File: config.mk
export PLATFORM = ihp-sg13g2
export DESIGN_NAME = f_fetch_unit
export DESIGN_NICKNAME = d
export VERILOG_FILES = /design/src/rtl/f_fetch_unit.sv
export SDC_FILE = /design/constraint.sdc
export NUM_CORES = 1
export LEC_CHECK = 0
export CELL_PAD_IN_SITES_DETAIL_PLACEMENT = 1
export CELL_PAD_IN_SITES_GLOBAL_PLACEMENT = 2
export CORE_MARGIN = 25
export CORE_UTILIZATION = 35
export CTS_CLUSTER_DIAMETER = 50
export CTS_CLUSTER_SIZE = 7
export DETAILED_ROUTE_END_ITERATION = 6
export DONT_BUFFER_PORTS = 1
export PLACE_DENSITY = 0.71
export SETUP_SLACK_MARGIN = 0.05
export SLEW_MARGIN = 20
export SYNTH_ARGS = -nofsm -noshare
export SYNTH_HDL_FRONTEND = slang
export SYNTH_SLANG_ARGS = --single-unit
File: constraint.sdc
create_clock -name clk -period 2.1 [get_ports clk]
set_input_delay 0.42 -clock clk [delete_from_list [all_inputs] [get_ports clk]]
set_output_delay 0.42 -clock clk [all_outputs]
set_load 0.005 [all_outputs]
File: src/rtl/f_fetch_unit.sv
// f_fetch_unit: F-stage of the 5-stage MIPS pipeline.
// Owns the PC, fetches words from a variable-latency instruction memory,
// presents F_PC/F_inStr/F_valid to the IF/ID register, inserts NOP bubbles
// while a fetch is outstanding and applies D-stage redirects after the
// delay slot.
// Optional feature: define F_FETCH_PERF_EN to add the perf_bubbles and
// perf_hold saturating counters.
module f_fetch_unit #(
  parameter logic [31:0] RESET_PC = 32'h0000_3000,
  parameter int unsigned PC_STEP  = 4
) (
  input  logic        clk,
  input  logic        reset,
  input  logic        F_STALL,
  input  logic        redirect_valid,
  input  logic [31:0] redirect_pc,
  output logic        imem_req,
  output logic [31:0] imem_addr,
  input  logic        imem_ready,
  input  logic [31:0] imem_rdata,
  output logic [31:0] F_PC,
  output logic [31:0] F_inStr,
  output logic        F_valid
`ifdef F_FETCH_PERF_EN
  ,
  output logic [31:0] perf_bubbles,
  output logic [31:0] perf_hold
`endif
);

  typedef enum logic {
    S_FETCH,
    S_HOLD
  } state_t;

  state_t      state_q, state_d;
  logic [31:0] pc_q, pc_d;
  logic [31:0] buf_q, buf_d;
  logic        pend_v_q, pend_v_d;
  logic [31:0] pend_pc_q, pend_pc_d;

  logic        consume;
  logic        capture;
  logic [31:0] redir_tgt;
  logic [31:0] next_pc;

  assign redir_tgt = {redirect_pc[31:2], 2'b00};
  assign imem_addr = F_PC;

  // State, PC, hold buffer and pending-redirect registers
  always_ff @(posedge clk) begin
    if (!reset) begin
      state_q   <= S_FETCH;
      pc_q      <= RESET_PC;
      buf_q     <= '0;
      pend_v_q  <= 1'b0;
      pend_pc_q <= '0;
    end else begin
      state_q   <= state_d;
      pc_q      <= pc_d;
      buf_q     <= buf_d;
      pend_v_q  <= pend_v_d;
      pend_pc_q <= pend_pc_d;
    end
  end

  // Output decode, next-state and next-PC selection
  always_comb begin
    state_d   = state_q;
    pc_d      = pc_q;
    buf_d     = buf_q;
    pend_v_d  = pend_v_q;
    pend_pc_d = pend_pc_q;
    imem_req  = 1'b0;
    F_PC      = pc_q;
    F_inStr   = '0;
    F_valid   = 1'b0;
    consume   = 1'b0;
    capture   = 1'b0;
    next_pc   = pc_q + 32'(PC_STEP);

    if (!reset) begin
      F_PC = RESET_PC;
    end else begin
      unique case (state_q)
        S_FETCH: begin
          imem_req = 1'b1;
          if (imem_ready) begin
            F_inStr = imem_rdata;
            F_valid = 1'b1;
            if (F_STALL) begin
              buf_d   = imem_rdata;
              state_d = S_HOLD;
            end
          end
        end
        S_HOLD: begin
          F_inStr = buf_q;
          F_valid = 1'b1;
          if (!F_STALL) begin
            state_d = S_FETCH;
          end
        end
        default: state_d = S_FETCH;
      endcase

      consume = F_valid && !F_STALL;
      capture = redirect_valid && !F_STALL;

      if (pend_v_q) begin
        next_pc = pend_pc_q;
      end else if (redirect_valid) begin
        next_pc = redir_tgt;
      end

      // A target captured at a consume edge is only kept pending when an
      // older pending target is the one being taken now; otherwise the
      // new target has already been applied through next_pc.
      if (consume) begin
        pc_d     = next_pc;
        pend_v_d = 1'b0;
        if (capture && pend_v_q) begin
          pend_v_d  = 1'b1;
          pend_pc_d = redir_tgt;
        end
      end else if (capture) begin
        pend_v_d  = 1'b1;
        pend_pc_d = redir_tgt;
      end
    end
  end

`ifdef F_FETCH_PERF_EN
  logic [31:0] perf_bubbles_q;
  logic [31:0] perf_hold_q;

  // Saturating counters of bubble cycles and HOLD cycles
  always_ff @(posedge clk) begin
    if (!reset) begin
      perf_bubbles_q <= '0;
      perf_hold_q    <= '0;
    end else begin
      if (!F_valid && (perf_bubbles_q != '1)) begin
        perf_bubbles_q <= perf_bubbles_q + 32'd1;
      end
      if ((state_q == S_HOLD) && (perf_hold_q != '1)) begin
        perf_hold_q <= perf_hold_q + 32'd1;
      end
    end
  end

  assign perf_bubbles = perf_bubbles_q;
  assign perf_hold    = perf_hold_q;
`endif

endmodule

File: ihp-sg13g2_excerpts/config.mk
# Excerpt of ihp-sg13g2/config.mk
# The design's config.mk overrides what is set with ?=.
export DONT_USE_CELLS += \
sg13g2_lgcp_1 \
sg13g2_sighold \
sg13g2_slgcp_1 \
sg13g2_dfrbp_2
export MIN_ROUTING_LAYER    ?= Metal2
export MAX_ROUTING_LAYER    ?= Metal5
File: ihp-sg13g2_excerpts/tech.lef
# Excerpt of ihp-sg13g2/lef/sg13g2_tech.lef
LAYER Metal2
  TYPE ROUTING ;
  DIRECTION VERTICAL ;
  PITCH 0.48 ;
  WIDTH 0.20 ;
END Metal2
LAYER Metal3
  TYPE ROUTING ;
  DIRECTION HORIZONTAL ;
  PITCH 0.42 ;
  WIDTH 0.20 ;
END Metal3
LAYER Metal4
  TYPE ROUTING ;
  DIRECTION VERTICAL ;
  PITCH 0.48 ;
  WIDTH 0.20 ;
END Metal4
LAYER Metal5
  TYPE ROUTING ;
  DIRECTION HORIZONTAL ;
  PITCH 0.42 ;
  WIDTH 0.20 ;
END Metal5
# Excerpt of ihp-sg13g2/lef/sg13g2_stdcell.lef
SITE CoreSite
  CLASS CORE ;
  SIZE 0.48 BY 3.78 ;
END CoreSite
File: ihp-sg13g2_excerpts/setRC.tcl
# Excerpt of ihp-sg13g2/setRC.tcl
# kohm/um and pF/um, for estimates until the routed wires are extracted.
set_layer_rc -layer Metal2 -resistance 2.53519E-03 -capacitance 1.69121E-04
set_layer_rc -layer Metal3 -resistance 1.54329E-03 -capacitance 1.82832E-04
set_layer_rc -layer Metal4 -resistance 6.31424E-04 -capacitance 1.66454E-04
set_layer_rc -layer Metal5 -resistance 6.84051E-04 -capacitance 8.57431E-05
set_wire_rc -signal -resistance 2.07259E-03 -capacitance 1.73072E-04
set_wire_rc -clock -resistance 2.48603E-03 -capacitance 1.44812E-04
File: ihp-sg13g2_excerpts/cells.lib
/* Excerpt of the cell library that the flow read, with its values unchanged. Cells: for some kinds
   of gate, the type with the most total area after synthesis (run 1). It also covers part of the
   worst setup path after layout (run 1). Delay tables are given for some arcs of that path, cut to
   the rows and columns near its slews and loads. Where several tables fit an arc's edges, the
   slowest sets its delay; tables that set no delay on this path are left out. The other tables are
   samples, cut to their first index points. Other cells, attributes and tables are omitted. */
/* ihp-sg13g2/lib/sg13g2_stdcell_typ_1p20V_25C.lib */
library (sg13g2_stdcell_typ_1p20V_25C) {
  delay_model : table_lookup;
  capacitive_load_unit (1,pf);
  leakage_power_unit : "1pW";
  time_unit : "1ns";
  voltage_unit : "1V";
  nom_temperature : 25;
  nom_voltage : 1.2;
  operating_conditions (sg13g2_stdcell_typ_1p20V_25C) {
    process : 1;
    temperature : 25;
    voltage : 1.2;
  }
  lu_table_template (TIMING_DELAY_7x7ds1) {
    variable_1 : input_net_transition;
    variable_2 : total_output_net_capacitance;
  }
  power_lut_template (passive_POWER_7x1ds1) {
    variable_1 : input_transition_time;
  }
  cell (sg13g2_a21oi_1) {
    area : 9.072;
    cell_leakage_power : 114.477;
    pin (Y) {
      direction : "output";
      function : "!((A1*A2)+B1)";
      max_capacitance : 0.3;
    }
    pin (A1) {
      direction : "input";
      capacitance : 0.00301392;
    }
    pin (A2) {
      direction : "input";
      capacitance : 0.00304949;
    }
    pin (B1) {
      direction : "input";
      capacitance : 0.00287829;
    }
  }
  cell (sg13g2_a22oi_1) {
    area : 10.8486;
    pin (Y) {
      direction : "output";
      function : "!((A1*A2)+(B1*B2))";
      max_capacitance : 0.3;
      timing () {
        related_pin : "A2";
        timing_sense : negative_unate;
        timing_type : combinational;
        when : "(A1 * B1)";
        cell_fall (TIMING_DELAY_7x7ds1) {
          index_1 ("0.0966, 0.174, 0.3294");
          index_2 ("0.001, 0.0234");
          values ( \
            "0.0785711, 0.180684", \
            "0.0991092, 0.213344", \
            "0.128457, 0.267354" \
          );
        }
      }
    }
    pin (A1) {
      direction : "input";
      capacitance : 0.00310361;
    }
    pin (A2) {
      direction : "input";
      capacitance : 0.00309569;
    }
    pin (B1) {
      direction : "input";
      capacitance : 0.00303787;
    }
    pin (B2) {
      direction : "input";
      capacitance : 0.00301539;
    }
  }
  cell (sg13g2_and2_1) {
    area : 9.072;
    cell_leakage_power : 137.61;
    pin (X) {
      direction : "output";
      function : "(A*B)";
      max_capacitance : 0.3;
    }
    pin (A) {
      direction : "input";
      capacitance : 0.00254256;
    }
    pin (B) {
      direction : "input";
      capacitance : 0.00253612;
    }
  }
  cell (sg13g2_buf_1) {
    area : 7.2576;
    cell_leakage_power : 110.317;
    pin (X) {
      direction : "output";
      function : "A";
      max_capacitance : 0.3;
      timing () {
        related_pin : "A";
        timing_sense : positive_unate;
        timing_type : combinational;
        cell_rise (TIMING_DELAY_7x7ds1) {
          index_1 ("0.0966, 0.174, 0.3294");
          index_2 ("0.0234, 0.039, 0.0648");
          values ( \
            "0.149228, 0.192875, 0.26469", \
            "0.170779, 0.214343, 0.286279", \
            "0.202704, 0.246186, 0.317797" \
          );
        }
      }
    }
    pin (A) {
      direction : "input";
      capacitance : 0.00226339;
    }
  }
  cell (sg13g2_dfrbpq_1) {
    area : 48.9888;
    cell_leakage_power : 510.516;
    pin (Q) {
      direction : "output";
      function : "IQ";
      max_capacitance : 0.3;
      timing () {
        related_pin : "CLK";
        timing_sense : non_unate;
        timing_type : rising_edge;
        cell_rise (TIMING_DELAY_7x7ds1) {
          index_1 ("0.0186, 0.0966, 0.174");
          index_2 ("0.001, 0.0234, 0.039, 0.0648");
          values ( \
            "0.156312, 0.221556, 0.264872, 0.336742", \
            "0.193883, 0.259702, 0.303134, 0.374646", \
            "0.219552, 0.28525, 0.328671, 0.400172" \
          );
        }
      }
    }
    pin (CLK) {
      direction : "input";
      capacitance : 0.00276968;
      internal_power () {
        rise_power (passive_POWER_7x1ds1) {
          index_1 ("0.0186, 0.0966");
          values ( \
            "0.0110468, 0.0106605" \
          );
        }
      }
    }
    pin (D) {
      direction : "input";
      capacitance : 0.00141962;
    }
    pin (RESET_B) {
      direction : "input";
      capacitance : 0.00508666;
    }
    ff (IQ,IQN) {
      clear : "RESET_B'";
      clocked_on : "CLK";
      next_state : "D";
    }
  }
  cell (sg13g2_mux2_1) {
    area : 18.144;
    cell_leakage_power : 246.339;
    pin (X) {
      direction : "output";
      function : "(!S*A0)+(S*A1)";
      max_capacitance : 0.3;
    }
    pin (A0) {
      direction : "input";
      capacitance : 0.00278055;
    }
    pin (A1) {
      direction : "input";
      capacitance : 0.00288461;
    }
    pin (S) {
      direction : "input";
      capacitance : 0.00505031;
    }
  }
  cell (sg13g2_nor2_1) {
    area : 7.2576;
    pin (Y) {
      direction : "output";
      function : "!(A+B)";
      max_capacitance : 0.3;
      timing () {
        related_pin : "B";
        timing_sense : negative_unate;
        timing_type : combinational;
        cell_rise (TIMING_DELAY_7x7ds1) {
          index_1 ("0.0186, 0.0966");
          index_2 ("0.001, 0.0234, 0.039");
          values ( \
            "0.0354437, 0.167884, 0.257977", \
            "0.0583183, 0.203188, 0.293381" \
          );
        }
      }
    }
    pin (A) {
      direction : "input";
      capacitance : 0.00304068;
    }
    pin (B) {
      direction : "input";
      capacitance : 0.00291906;
    }
  }
}
Use of the excerpt's cells after synthesis (run 1) --
Cells by type:
- dfrbpq_1 | number 94, area of all instances 4604.9 µm²
- mux2_1 | number 58, area of all instances 1052.4 µm²
- buf_1 | number 98, area of all instances 711.2 µm²
- and2_1 | number 78, area of all instances 707.6 µm²
- a21oi_1 | number 64, area of all instances 580.6 µm²
- nor2_1 | number 64, area of all instances 464.5 µm²
- a22oi_1 | number 42, area of all instances 455.6 µm²
- other types (25) | number 261, area of all instances 2538.3 µm²
- total | number 759, area of all instances 11115.2 µm²

Worst setup path after layout (run 1), arc by arc --
Loads are pin plus wire capacitance. Wire resistance can move a delay away from a plain table lookup.
Launch: path kind register -> output, clock arrival at the launching flip-flop 0.3032 ns
Arcs:
- dfrbpq_1 | arc CLK to Q, edge in and out rise to rise, wire delay to the input 0.0000 ns, input slew 0.0289 ns, fanout 6, output load 0.0240 pF, arc delay 0.2280 ns, arrival at the output 0.5312 ns
- buf_1 | arc A to X, edge in and out rise to rise, wire delay to the input 0.0002 ns, input slew 0.1033 ns, fanout 8, output load 0.0468 pF, arc delay 0.2156 ns, arrival at the output 0.7469 ns
- buf_1 | arc A to X, edge in and out rise to rise, wire delay to the input 0.0013 ns, input slew 0.1956 ns, fanout 8, output load 0.0307 pF, arc delay 0.1955 ns, arrival at the output 0.9438 ns
- buf_1 | arc A to X, edge in and out rise to rise, wire delay to the input 0.0001 ns, input slew 0.1316 ns, fanout 8, output load 0.0351 pF, arc delay 0.1913 ns, arrival at the output 1.1352 ns
- a22oi_1 | arc A2 to Y, edge in and out rise to fall, wire delay to the input 0.0002 ns, input slew 0.1488 ns, fanout 1, output load 0.0065 pF, arc delay 0.1193 ns, arrival at the output 1.2546 ns
- nor2_1 | arc B to Y, edge in and out fall to rise, wire delay to the input 0.0001 ns, input slew 0.0749 ns, fanout 1, output load 0.0101 pF, arc delay 0.1092 ns, arrival at the output 1.3639 ns
End of the path: arrival time 1.3640 ns, data required time 1.6800 ns, setup slack 0.3160 ns

==> flow_metrics.tcl, run 1 <==
set metrics [dict create \
    hold_class "primary input to flop" \
    areaGrowthSynthToFinish_pct 9.63 \
    outcome "complete, but fails checks" \
    ios 167 \
    worstPathRequired_ps 1680 \
    cts_hold_buf 0 \
    globalRouteTotalUtil 0.0704 \
    final_cell_mix "dfrbpq_1, tiehi, and2_1" \
    finalCritPeriodShare 0.850 \
    final_cell_count_no_fill 833 \
    tap_cells 0 \
    final_nets 902 \
    p_leak_uw 1.14 \
    drt-total-wl_mm 27.1 \
    cts_setup_buffers 0 \
    pre_cts_ws_ps 391 \
    h-tree-depth 4 \
    die_w_um 228 \
    dr_total_vias 5108 \
    ys_warn_count 1 \
    cts_buffer_depth 2 \
    worst_ep_arrival_time_ps 1360 \
    synth_comb_area_leader "simple AND/OR/NAND/NOR gates" \
    wl_metal2_mm 15.0 \
    timing.final.ws_setup_ps 316 \
    drive_above_1_share 0.0276 \
    ys_seq_elements 94 \
    worstMarginPinSlew_ps 524 \
    p_total_uw 4650 \
    clk_latency_ps 300 \
    syn_inst 759 \
    start_util 0.360 \
    syn_area_per_cell_um2 14.6 \
    setup_viol 0 \
    place.gp.congestion 0.561 \
    vdd_drop_max_v 0.00410 \
    r2r_cells 5 \
    avgViaCountPerCell 6.13 \
    n_antenna_cell 0 \
    holdPathStages 1 \
    violations "max-fanout violations" \
    cts_tree "built" \
    antenna_found_initial 0 \
    grt_setup_unrepaired "false" \
    yosysUniqueCellTypes 32 \
    num_rows 46 \
    worstSetupStartpointType "flop" \
    path_class "flop to output pin" \
    port_buffers 0 \
    cts-resized-gates 0 \
    synth_xor_area_frac 0.0131 \
    synth_compound_gate_area_share 0.153 \
    place_hpwl_mm 21.0 \
    dp_cells 814 \
    powerDensity_nw_per_um2 382 \
    ant_nets 0 \
    avgRoutedWirePerCell_um 32.6 \
    die_y_um 228 \
    fin_crit_ps 1780 \
    dr.pass1.iters 4 \
    first_global_vias 5652 \
    dr_wl_metal3_mm 12.0 \
    cts.reportedPaths.clkPinSlew_ps 30 \
    cts_sinks 94 \
    core_um2 30900 \
    drv_slew 0 \
    grt_max_degree 92 \
    wl_metal4_um 141 \
    route.detailed.drc 0 \
    relSlewSlack 0.791 \
    synth-seq-area-share 0.414 \
    endpoint_kind "output pin" \
    grt_pass1_wl_mm 41.4 \
    critical_path_peak_fanout 8 \
    finalHoldViolations 0 \
    maxCapViolations 0 \
    synthSimpleGateAreaFrac 0.230 \
    grt_overflow_total 0 \
    drt_iter0_drc 203 \
    numCtsBuffers 17 \
    drv_fanout 1 \
    dieArea_um2 52100 \
    syn-cell-area_um2 11100 \
    muxShareOfSynthArea 0.0947 \
    cts-root-buf "buf_8" \
    holdWs_ps 200 \
    clock_skew_ps 5.83 \
    fmax_mhz 561 \
    setup_tns_ps 0 \
]
## cells by family (layout without fill, tap and decap cells)
kind of cell	after synthesis	after routing
multiplexers	58	58
buffers and inverters	138	116
AO/OA/AOI/OAI	169	169
XOR/XNOR	10	10
flip-flops	94	94
other	2	98
AND/OR/NAND/NOR	288	288
## flip-flops by register name, indices dropped and copies added, names as in the netlist
register / flops
buf_q: 32
pc_q: 30
state_q: 1
pend_v_q: 1
pend_pc_q: 30
## through the flow
stage          utilization  instance area (um2)
6_report             0.395                12200
5_1_grt              0.395                12200
4_1_cts              0.395                12200
3_5_place_dp         0.370                11400
3_3_place_gp         0.370                11400
2_1_floorplan            -                11800
## layer usage
layer,up-vias,part of all wire,GRT usage
Metal4,0,0.0052,0
Metal2,2394,0.55,0.179
Metal5,-,0,0
Metal1,2676,-,-
Metal3,38,0.44,0.110
## cell usage after synthesis (all sizes together)
master / count / area, um2
buf: 109 / 885
dfrbpq: 94 / 4600
and2: 78 / 708
a21oi: 64 / 581
nor2: 64 / 464
mux2: 58 / 1050
o21ai: 44 / 399
a22oi: 42 / 456
nor2b: 36 / 327
nand2: 35 / 258
inv: 29 / 158
a221oi: 13 / 189
or2: 13 / 118
nand2b: 12 / 109
nor4: 12 / 152
nand4: 10 / 109
nand3: 9 / 81.6
xnor2: 9 / 131
nor3: 7 / 63.5
a21o: 6 / 76.2
or4: 4 / 58.1
and4: 3 / 43.5
nand3b: 3 / 38.1
or3: 2 / 25.4
tiehi: 1 / 7.26
tielo: 1 / 7.26
xor2: 1 / 14.5
## worst paths after layout
path	slack [ps]	endpoint	startpoint
max	320	F_inStr[27]	state_q
min	200	state_q	F_STALL
max reg2reg	400	pc_q[30]	pc_q[11]
min reg2reg	300	pend_pc_q[18]	pend_pc_q[18]
## where the power goes
group          total [uW]  switching (uW)  internal (uW)
clock network        1710             564           1140
registers            2570            43.9           2530
logic                 372             212            159
## critical path: stages, from the launching register on
cell	delay, ps
dfrbpq_1	230
buf_1	220
buf_1	200
buf_1	190
a22oi_1	120
nor2_1	110
## layout make-up
cell class / instances / area [um2]
Fill cell: 2227 / 18700
Multi-Input combinational cell: 525 / 5450
Sequential cell: 94 / 4600
Clock buffer: 17 / 749
Tie cell: 98 / 711
Timing Repair Buffer: 68 / 499
Inverter: 29 / 158
Clock inverter: 2 / 10.9
(Power assumes the default switching activity.)
==> run 2: changes to the inputs <==
--- a/config.mk
+++ b/config.mk
@@ -13,7 +13,7 @@
 export CTS_CLUSTER_SIZE = 7
 export DETAILED_ROUTE_END_ITERATION = 6
 export DONT_BUFFER_PORTS = 1
-export PLACE_DENSITY = 0.71
+export PLACE_DENSITY = 0.74
 export SETUP_SLACK_MARGIN = 0.05
 export SLEW_MARGIN = 20
 export SYNTH_ARGS = -nofsm -noshare
==> constraint.sdc (replaced) <==
create_clock -name clk -period 1.6 [get_ports clk]
set_input_delay 0.32 -clock clk [delete_from_list [all_inputs] [get_ports clk]]
set_output_delay 0.32 -clock clk [all_outputs]
set_load 0.005 [all_outputs]
==> run 2 against run 1 <==
Net effect:
- hold slack worse by 100 ps
- register-to-register slack worse by 230 ps
- first-iteration DRC count down 14%
- final cell count up 1.7%
- global-route usage down 0.18 points
- via count up 2.8%
- clock skew up 4.7 ps
- critical path depth up 2
- cell area up 2.1%
- the run still ends with max-fanout violations unresolved
- sequential share of layout area down 0.76 points
==> flow_metrics.tcl, run 2 (same netlist as run 1, synthesis figures left out) <==
set metrics [dict create \
    endpoint_kind "output pin" \
    globalRouteTotalUtil 0.0686 \
    fmax_mhz 688 \
    power.internal_uw 5040 \
    hold_class "primary input to flop" \
    ios 167 \
    worstPathRequired_ps 1280 \
    tap_cells 0 \
    dr_wl_metal3_mm 11.9 \
    cts.reportedPaths.clkPinSlew_ps 30 \
    finalHoldViolations 0 \
    cts_sinks 94 \
    dr_total_vias 5250 \
    min_to "state_q" \
    vdd_drop_max_v 0.00356 \
    reg2reg_slack_ps 170 \
    worst_ep_arrival_time_ps 1130 \
    drv_fanout 1 \
    grt_util_metal2 0.169 \
    r2r_cells 5 \
    p_sw_frac 0.175 \
    fin_area_um2 12400 \
    avgViaCountPerCell 6.20 \
    cts_tree "built" \
    dieArea_um2 52100 \
    worstReg2RegEnd "pc_q[30]" \
    core_um2 30900 \
    place.gp.congestion 0.557 \
    pwr-share-comb 0.086 \
    regMostFlops "buf_q" \
    gr-usage-metal3 0.111 \
    final_common_cell "tiehi" \
    drv_slew 0 \
    setup_tns_ps 0 \
    holdWs_ps 99.0 \
    finalCritPeriodShare 0.908 \
    path_buf_inv 4 \
    h-tree-depth 4 \
    die_y_um 228 \
    place_hpwl_mm 21.0 \
    num_rows 46 \
    dp_cells 826 \
    drive_above_1_share 0.0508 \
    switchingPower_uw 1070 \
    areaGrowthSynthToFinish_pct 11.9 \
    wl_metal4_um 429 \
    clk_latency_ps 310 \
    path_class "flop to output pin" \
    route.detailed.drc 0 \
    antenna_found_initial 0 \
    outcome "complete, but fails checks" \
    first_global_vias 5586 \
    post_dp_cell_area_um2 11600 \
    final_cell_mix "tiehi, dfrbpq_1, and2_1" \
    worstMarginPinSlew_ps 362 \
    power.share.clock 0.364 \
    drt-total-wl_mm 26.7 \
    path_delay_family "buffers and inverters" \
    largest_reg_flops 32 \
    ant_nets 0 \
    start_util 0.360 \
    violations "max-fanout violations" \
    grt.busiest_layer "Metal2" \
    min-delay-start "F_STALL" \
    dr.pass1.iters 4 \
    holdPathStages 1 \
    path_cells "buf_8 -> buf_2 -> buf_8 -> buf_2 -> nor2b_1 -> a22oi_1 -> nor2_2" \
    grt_max_degree 92 \
    slowest_stage "dfrbpq_2" \
    cts_hold_buf 0 \
    p_leak_uw 1.13 \
    setup_viol 0 \
    drt_iter0_drc 175 \
    final_nets 916 \
    grt_pass1_wl_mm 40.3 \
    grt_setup_unrepaired "true" \
    worstSetupStartpointType "flop" \
    final_cell_count_no_fill 847 \
    seqPwrFrac 0.550 \
    cts-root-buf "buf_8" \
    avgRoutedWirePerCell_um 31.5 \
    grt_use_metal4 0.00101 \
    critical_path_peak_fanout 7 \
    top_regs "buf_q: 32 flops, pc_q: 30 flops, pend_pc_q: 30 flops" \
    r2r_start "pc_q[12]" \
    wl_metal2_mm 14.4 \
    fin_crit_ps 1450 \
    cts_buffer_depth 2 \
    port_buffers 0 \
    die_w_um 228 \
    maxCapViolations 0 \
    powerDensity_nw_per_um2 491 \
    n_antenna_cell 0 \
    numCtsBuffers 17 \
    grt_overflow_total 0 \
    relSlewSlack 0.856 \
    cpPeakStageDelay_ps 210 \
    clock_skew_ps 10.5 \
]
==> run 2: routing by layer <==
metal / share of wire / vias to the layer above
Metal3: 0.45 / 79
Metal2: 0.54 / 2468
Metal4: 0.016 / 0
Metal1: - / 2703
Metal5: 0 / -
==> run 2: final cells by class <==
| cell class | count | area (um2) |
|---|---|---|
| fill | 2204 | 18400 |
| inverter | 29 | 158 |
| sequential | 94 | 4610 |
| timing repair buffer | 82 | 720 |
| clock inverter | 2 | 10.9 |
| multi-input combinational | 525 | 5490 |
| tie | 98 | 711 |
| clock buffer | 17 | 749 |
==> run 2: repair_timing <==
| action | 4_1_cts | 5_1_grt |
|---|---|---|
| setup buffers | 0 | 2 |
| resized for setup | 10 | 7 |
| endpoints found under the setup margin | 12 | 14 |
| pin swaps | 0 | 1 |
==> run 2: worst register-to-register path, stage delays in order (launching register included) <==
cell and delay (ps):
dfrbpq_1 220, nand4_1 220, or4_1 310, nor4_2 280
nand3_1 130, a221oi_1 140
==> run 2: worst max-delay path by stage <==
stage | start | endpoint | slack, ps | cells after the start
floorplan | pc_q[4] | pc_q[30] | 240 | 8
global placement | pc_q[14] | pc_q[30] | 170 | 5
detailed placement | pc_q[12] | pc_q[30] | 160 | 5
CTS | state_q | F_inStr[19] | 60 | 7
global route | state_q | F_inStr[17] | 40 | 7
finish | state_q | F_inStr[17] | 150 | 7
==> run 2: stage by stage <==
stage | worst slack (ps) | total power, uW | util
after global placement | 173 | 3880 | 0.375
after floorplan | 239 | 3810 | -
final | 147 | 6110 | 0.403
after detailed placement | 158 | 3900 | 0.375
after global routing | 37.6 | 6350 | 0.403
after CTS | 58.7 | 6170 | 0.401
==> run 2: power groups by stage <==
stage	clock, uW	combinational, uW	sequential, uW
detailed placement	0	512	3390
global route	2390	591	3370
floorplan	0	441	3370
global placement	0	496	3390
CTS	2290	521	3360
finish	2230	523	3360
==> run 3: changes to the inputs <==
--- a/config.mk
+++ b/config.mk
@@ -13,7 +13,7 @@
 export CTS_CLUSTER_SIZE = 7
 export DETAILED_ROUTE_END_ITERATION = 6
 export DONT_BUFFER_PORTS = 1
-export PLACE_DENSITY = 0.74
+export PLACE_DENSITY_LB_ADDON = 0.15
 export SETUP_SLACK_MARGIN = 0.05
 export SLEW_MARGIN = 20
 export SYNTH_ARGS = -nofsm -noshare
==> run 3 against run 2 <==
Net effect:
- flip-flop and latch count is the same
- clock power is essentially flat
- non-clock buffer count grew 5
- critical endpoint is now F_inStr[14]
- clock skew grew 3.7 ps
- largest power group unchanged
- die area is the same
- sequential power is essentially flat
- setup slack gained 52 ps
- core utilization is essentially flat
- via count shrank 1.0%
- critical path type unchanged
- clock-buffer cell count is the same
- final cell count grew 0.59%
- the run still ends with max-fanout violations unresolved
- register-to-register slack gained 30 ps
- highest routed layer unchanged
==> flow_metrics.tcl, run 3 (same netlist as run 1, synthesis figures left out) <==
set metrics [dict create \
    final_cell_count_no_fill 852 \
    die_y_um 228 \
    n_antenna_cell 0 \
    setup_tns_ps 0 \
    finalHoldViolations 0 \
    regArea_um2 4610 \
    fin_area_um2 12400 \
    final_cell_mix "tiehi, dfrbpq_1, and2_1" \
    globalRouteTotalUtil 0.0688 \
    num_rows 46 \
    startpoint "state_q" \
    start_util 0.360 \
    regMostFlops "buf_q" \
    maxCapViolations 0 \
    drt-total-wl_mm 26.9 \
    place.gp.congestion 0.560 \
    worstMarginPinSlew_ps 309 \
    timing.final.ws_setup_ps 200 \
    worst_ep_arrival_time_ps 1080 \
    drv_slew 0 \
    avgRoutedWirePerCell_um 31.5 \
    violations "max-fanout violations" \
    cpPeakStageDelay_ps 220 \
    avgViaCountPerCell 6.10 \
    h-tree-depth 4 \
    ant_nets 0 \
    dr_total_vias 5196 \
    cts.reportedPaths.clkPinSlew_ps 30 \
    drv_fanout 1 \
    hold_class "primary input to flop" \
    tap_cells 0 \
    grt_setup_unrepaired "true" \
    numCtsBuffers 17 \
    dieArea_um2 52100 \
    antenna_found_initial 0 \
    port_buffers 0 \
    die_w_um 228 \
    post_dp_cell_area_um2 11600 \
    first_global_vias 5616 \
    dp_cells 830 \
    cts_sinks 94 \
    path_cells "buf_8 -> buf_2 -> buf_1 -> nor2b_1 -> a22oi_1 -> nor2_1" \
    reg2reg_slack_ps 200 \
    grt_overflow_total 0 \
    top_regs "buf_q: 32 flops, pc_q: 30 flops, pend_pc_q: 30 flops" \
    pre_cts_ws_ps 146 \
    powerDensity_nw_per_um2 493 \
    route.detailed.drc 0 \
    cts_buffer_depth 2 \
    multi_input_area_um2 5470 \
    areaGrowthSynthToFinish_pct 11.8 \
    final_nets 921 \
    critical_path_peak_fanout 8 \
    grt_max_degree 92 \
    min-delay-start "F_STALL" \
    slowest_stage "dfrbpq_2" \
    final_common_cell "tiehi" \
    core_um2 30900 \
    largest_reg_flops 32 \
    clk_latency_ps 310 \
    relSlewSlack 0.877 \
    drt_iter0_drc 254 \
    worstSetupStartpointType "flop" \
    finalCritPeriodShare 0.875 \
    vdd_drop_max_v 0.0102 \
    cts_hold_buf 0 \
    outcome "complete, but fails checks" \
    fmax_mhz 714 \
    ios 167 \
    path_class "flop to output pin" \
    clock_skew_ps 14.3 \
    p_leak_uw 1.13 \
    dr.pass1.iters 4 \
    grt_pass1_wl_mm 40.2 \
    fillers 2209 \
    drive_above_1_share 0.0458 \
    setup_viol 0 \
    worstPathRequired_ps 1280 \
    r2r_start "pc_q[4]" \
    place_hpwl_mm 20.9 \
    cts-root-buf "buf_8" \
    fin_crit_ps 1400 \
    cts_tree "built" \
    endpoint_kind "output pin" \
]
[run 3: cell count changes in the layout (fill, tap and decap cells not counted), sizes merged]
cell	delta
buf	+5
[run 3: cell type report]
type,instances,area share
clock buffer,17,0.0603
clock inverter,2,0.000876
inverter,29,0.0127
multi-input combinational,525,0.440
sequential,94,0.370
tie,98,0.0572
timing repair buffer,87,0.0587
[run 3: per-stage QoR]
step,hold slack [ps],total power [uW],util
floorplan,278,3810,-
global placement,292,3890,0.376
detailed placement,295,3900,0.376
CTS,65.1,6180,0.401
global route,28.3,6360,0.403
finish,95.6,6120,0.403
[run 3: metal layers]
metal,wire length [um],global-route usage
Metal5,0,0
Metal4,347,0
Metal3,12200,0.112
Metal2,14300,0.170
[run 3: worst max-delay path, delay by kind of cell, from the launching register on]
family,cells,cell delay (ps)
AO/OA/AOI/OAI,1,60
flip-flops,1,220
AND/OR/NAND/NOR,2,170
buffers and inverters,3,300
[run 3: timing repair]
action,4_1_cts,5_1_grt
pin swaps,0,0
setup buffers,0,3
setup endpoints to repair,7,17
resized for setup,4,7
endpoints found under the hold margin,0,0
[run 3: path summary, 6_finish.rpt]
kind / cells past startpoint / end
min reg2reg: 2 / pend_pc_q[16]
max reg2reg: 6 / pc_q[30]
max: 6 / F_inStr[14]
min: 1 / state_q
[run 3: report_power, final]
part	internal, uW	switching, uW
Combinational	226	291
Clock	1500	743
Sequential	3320	45.8
Total	5040	1080
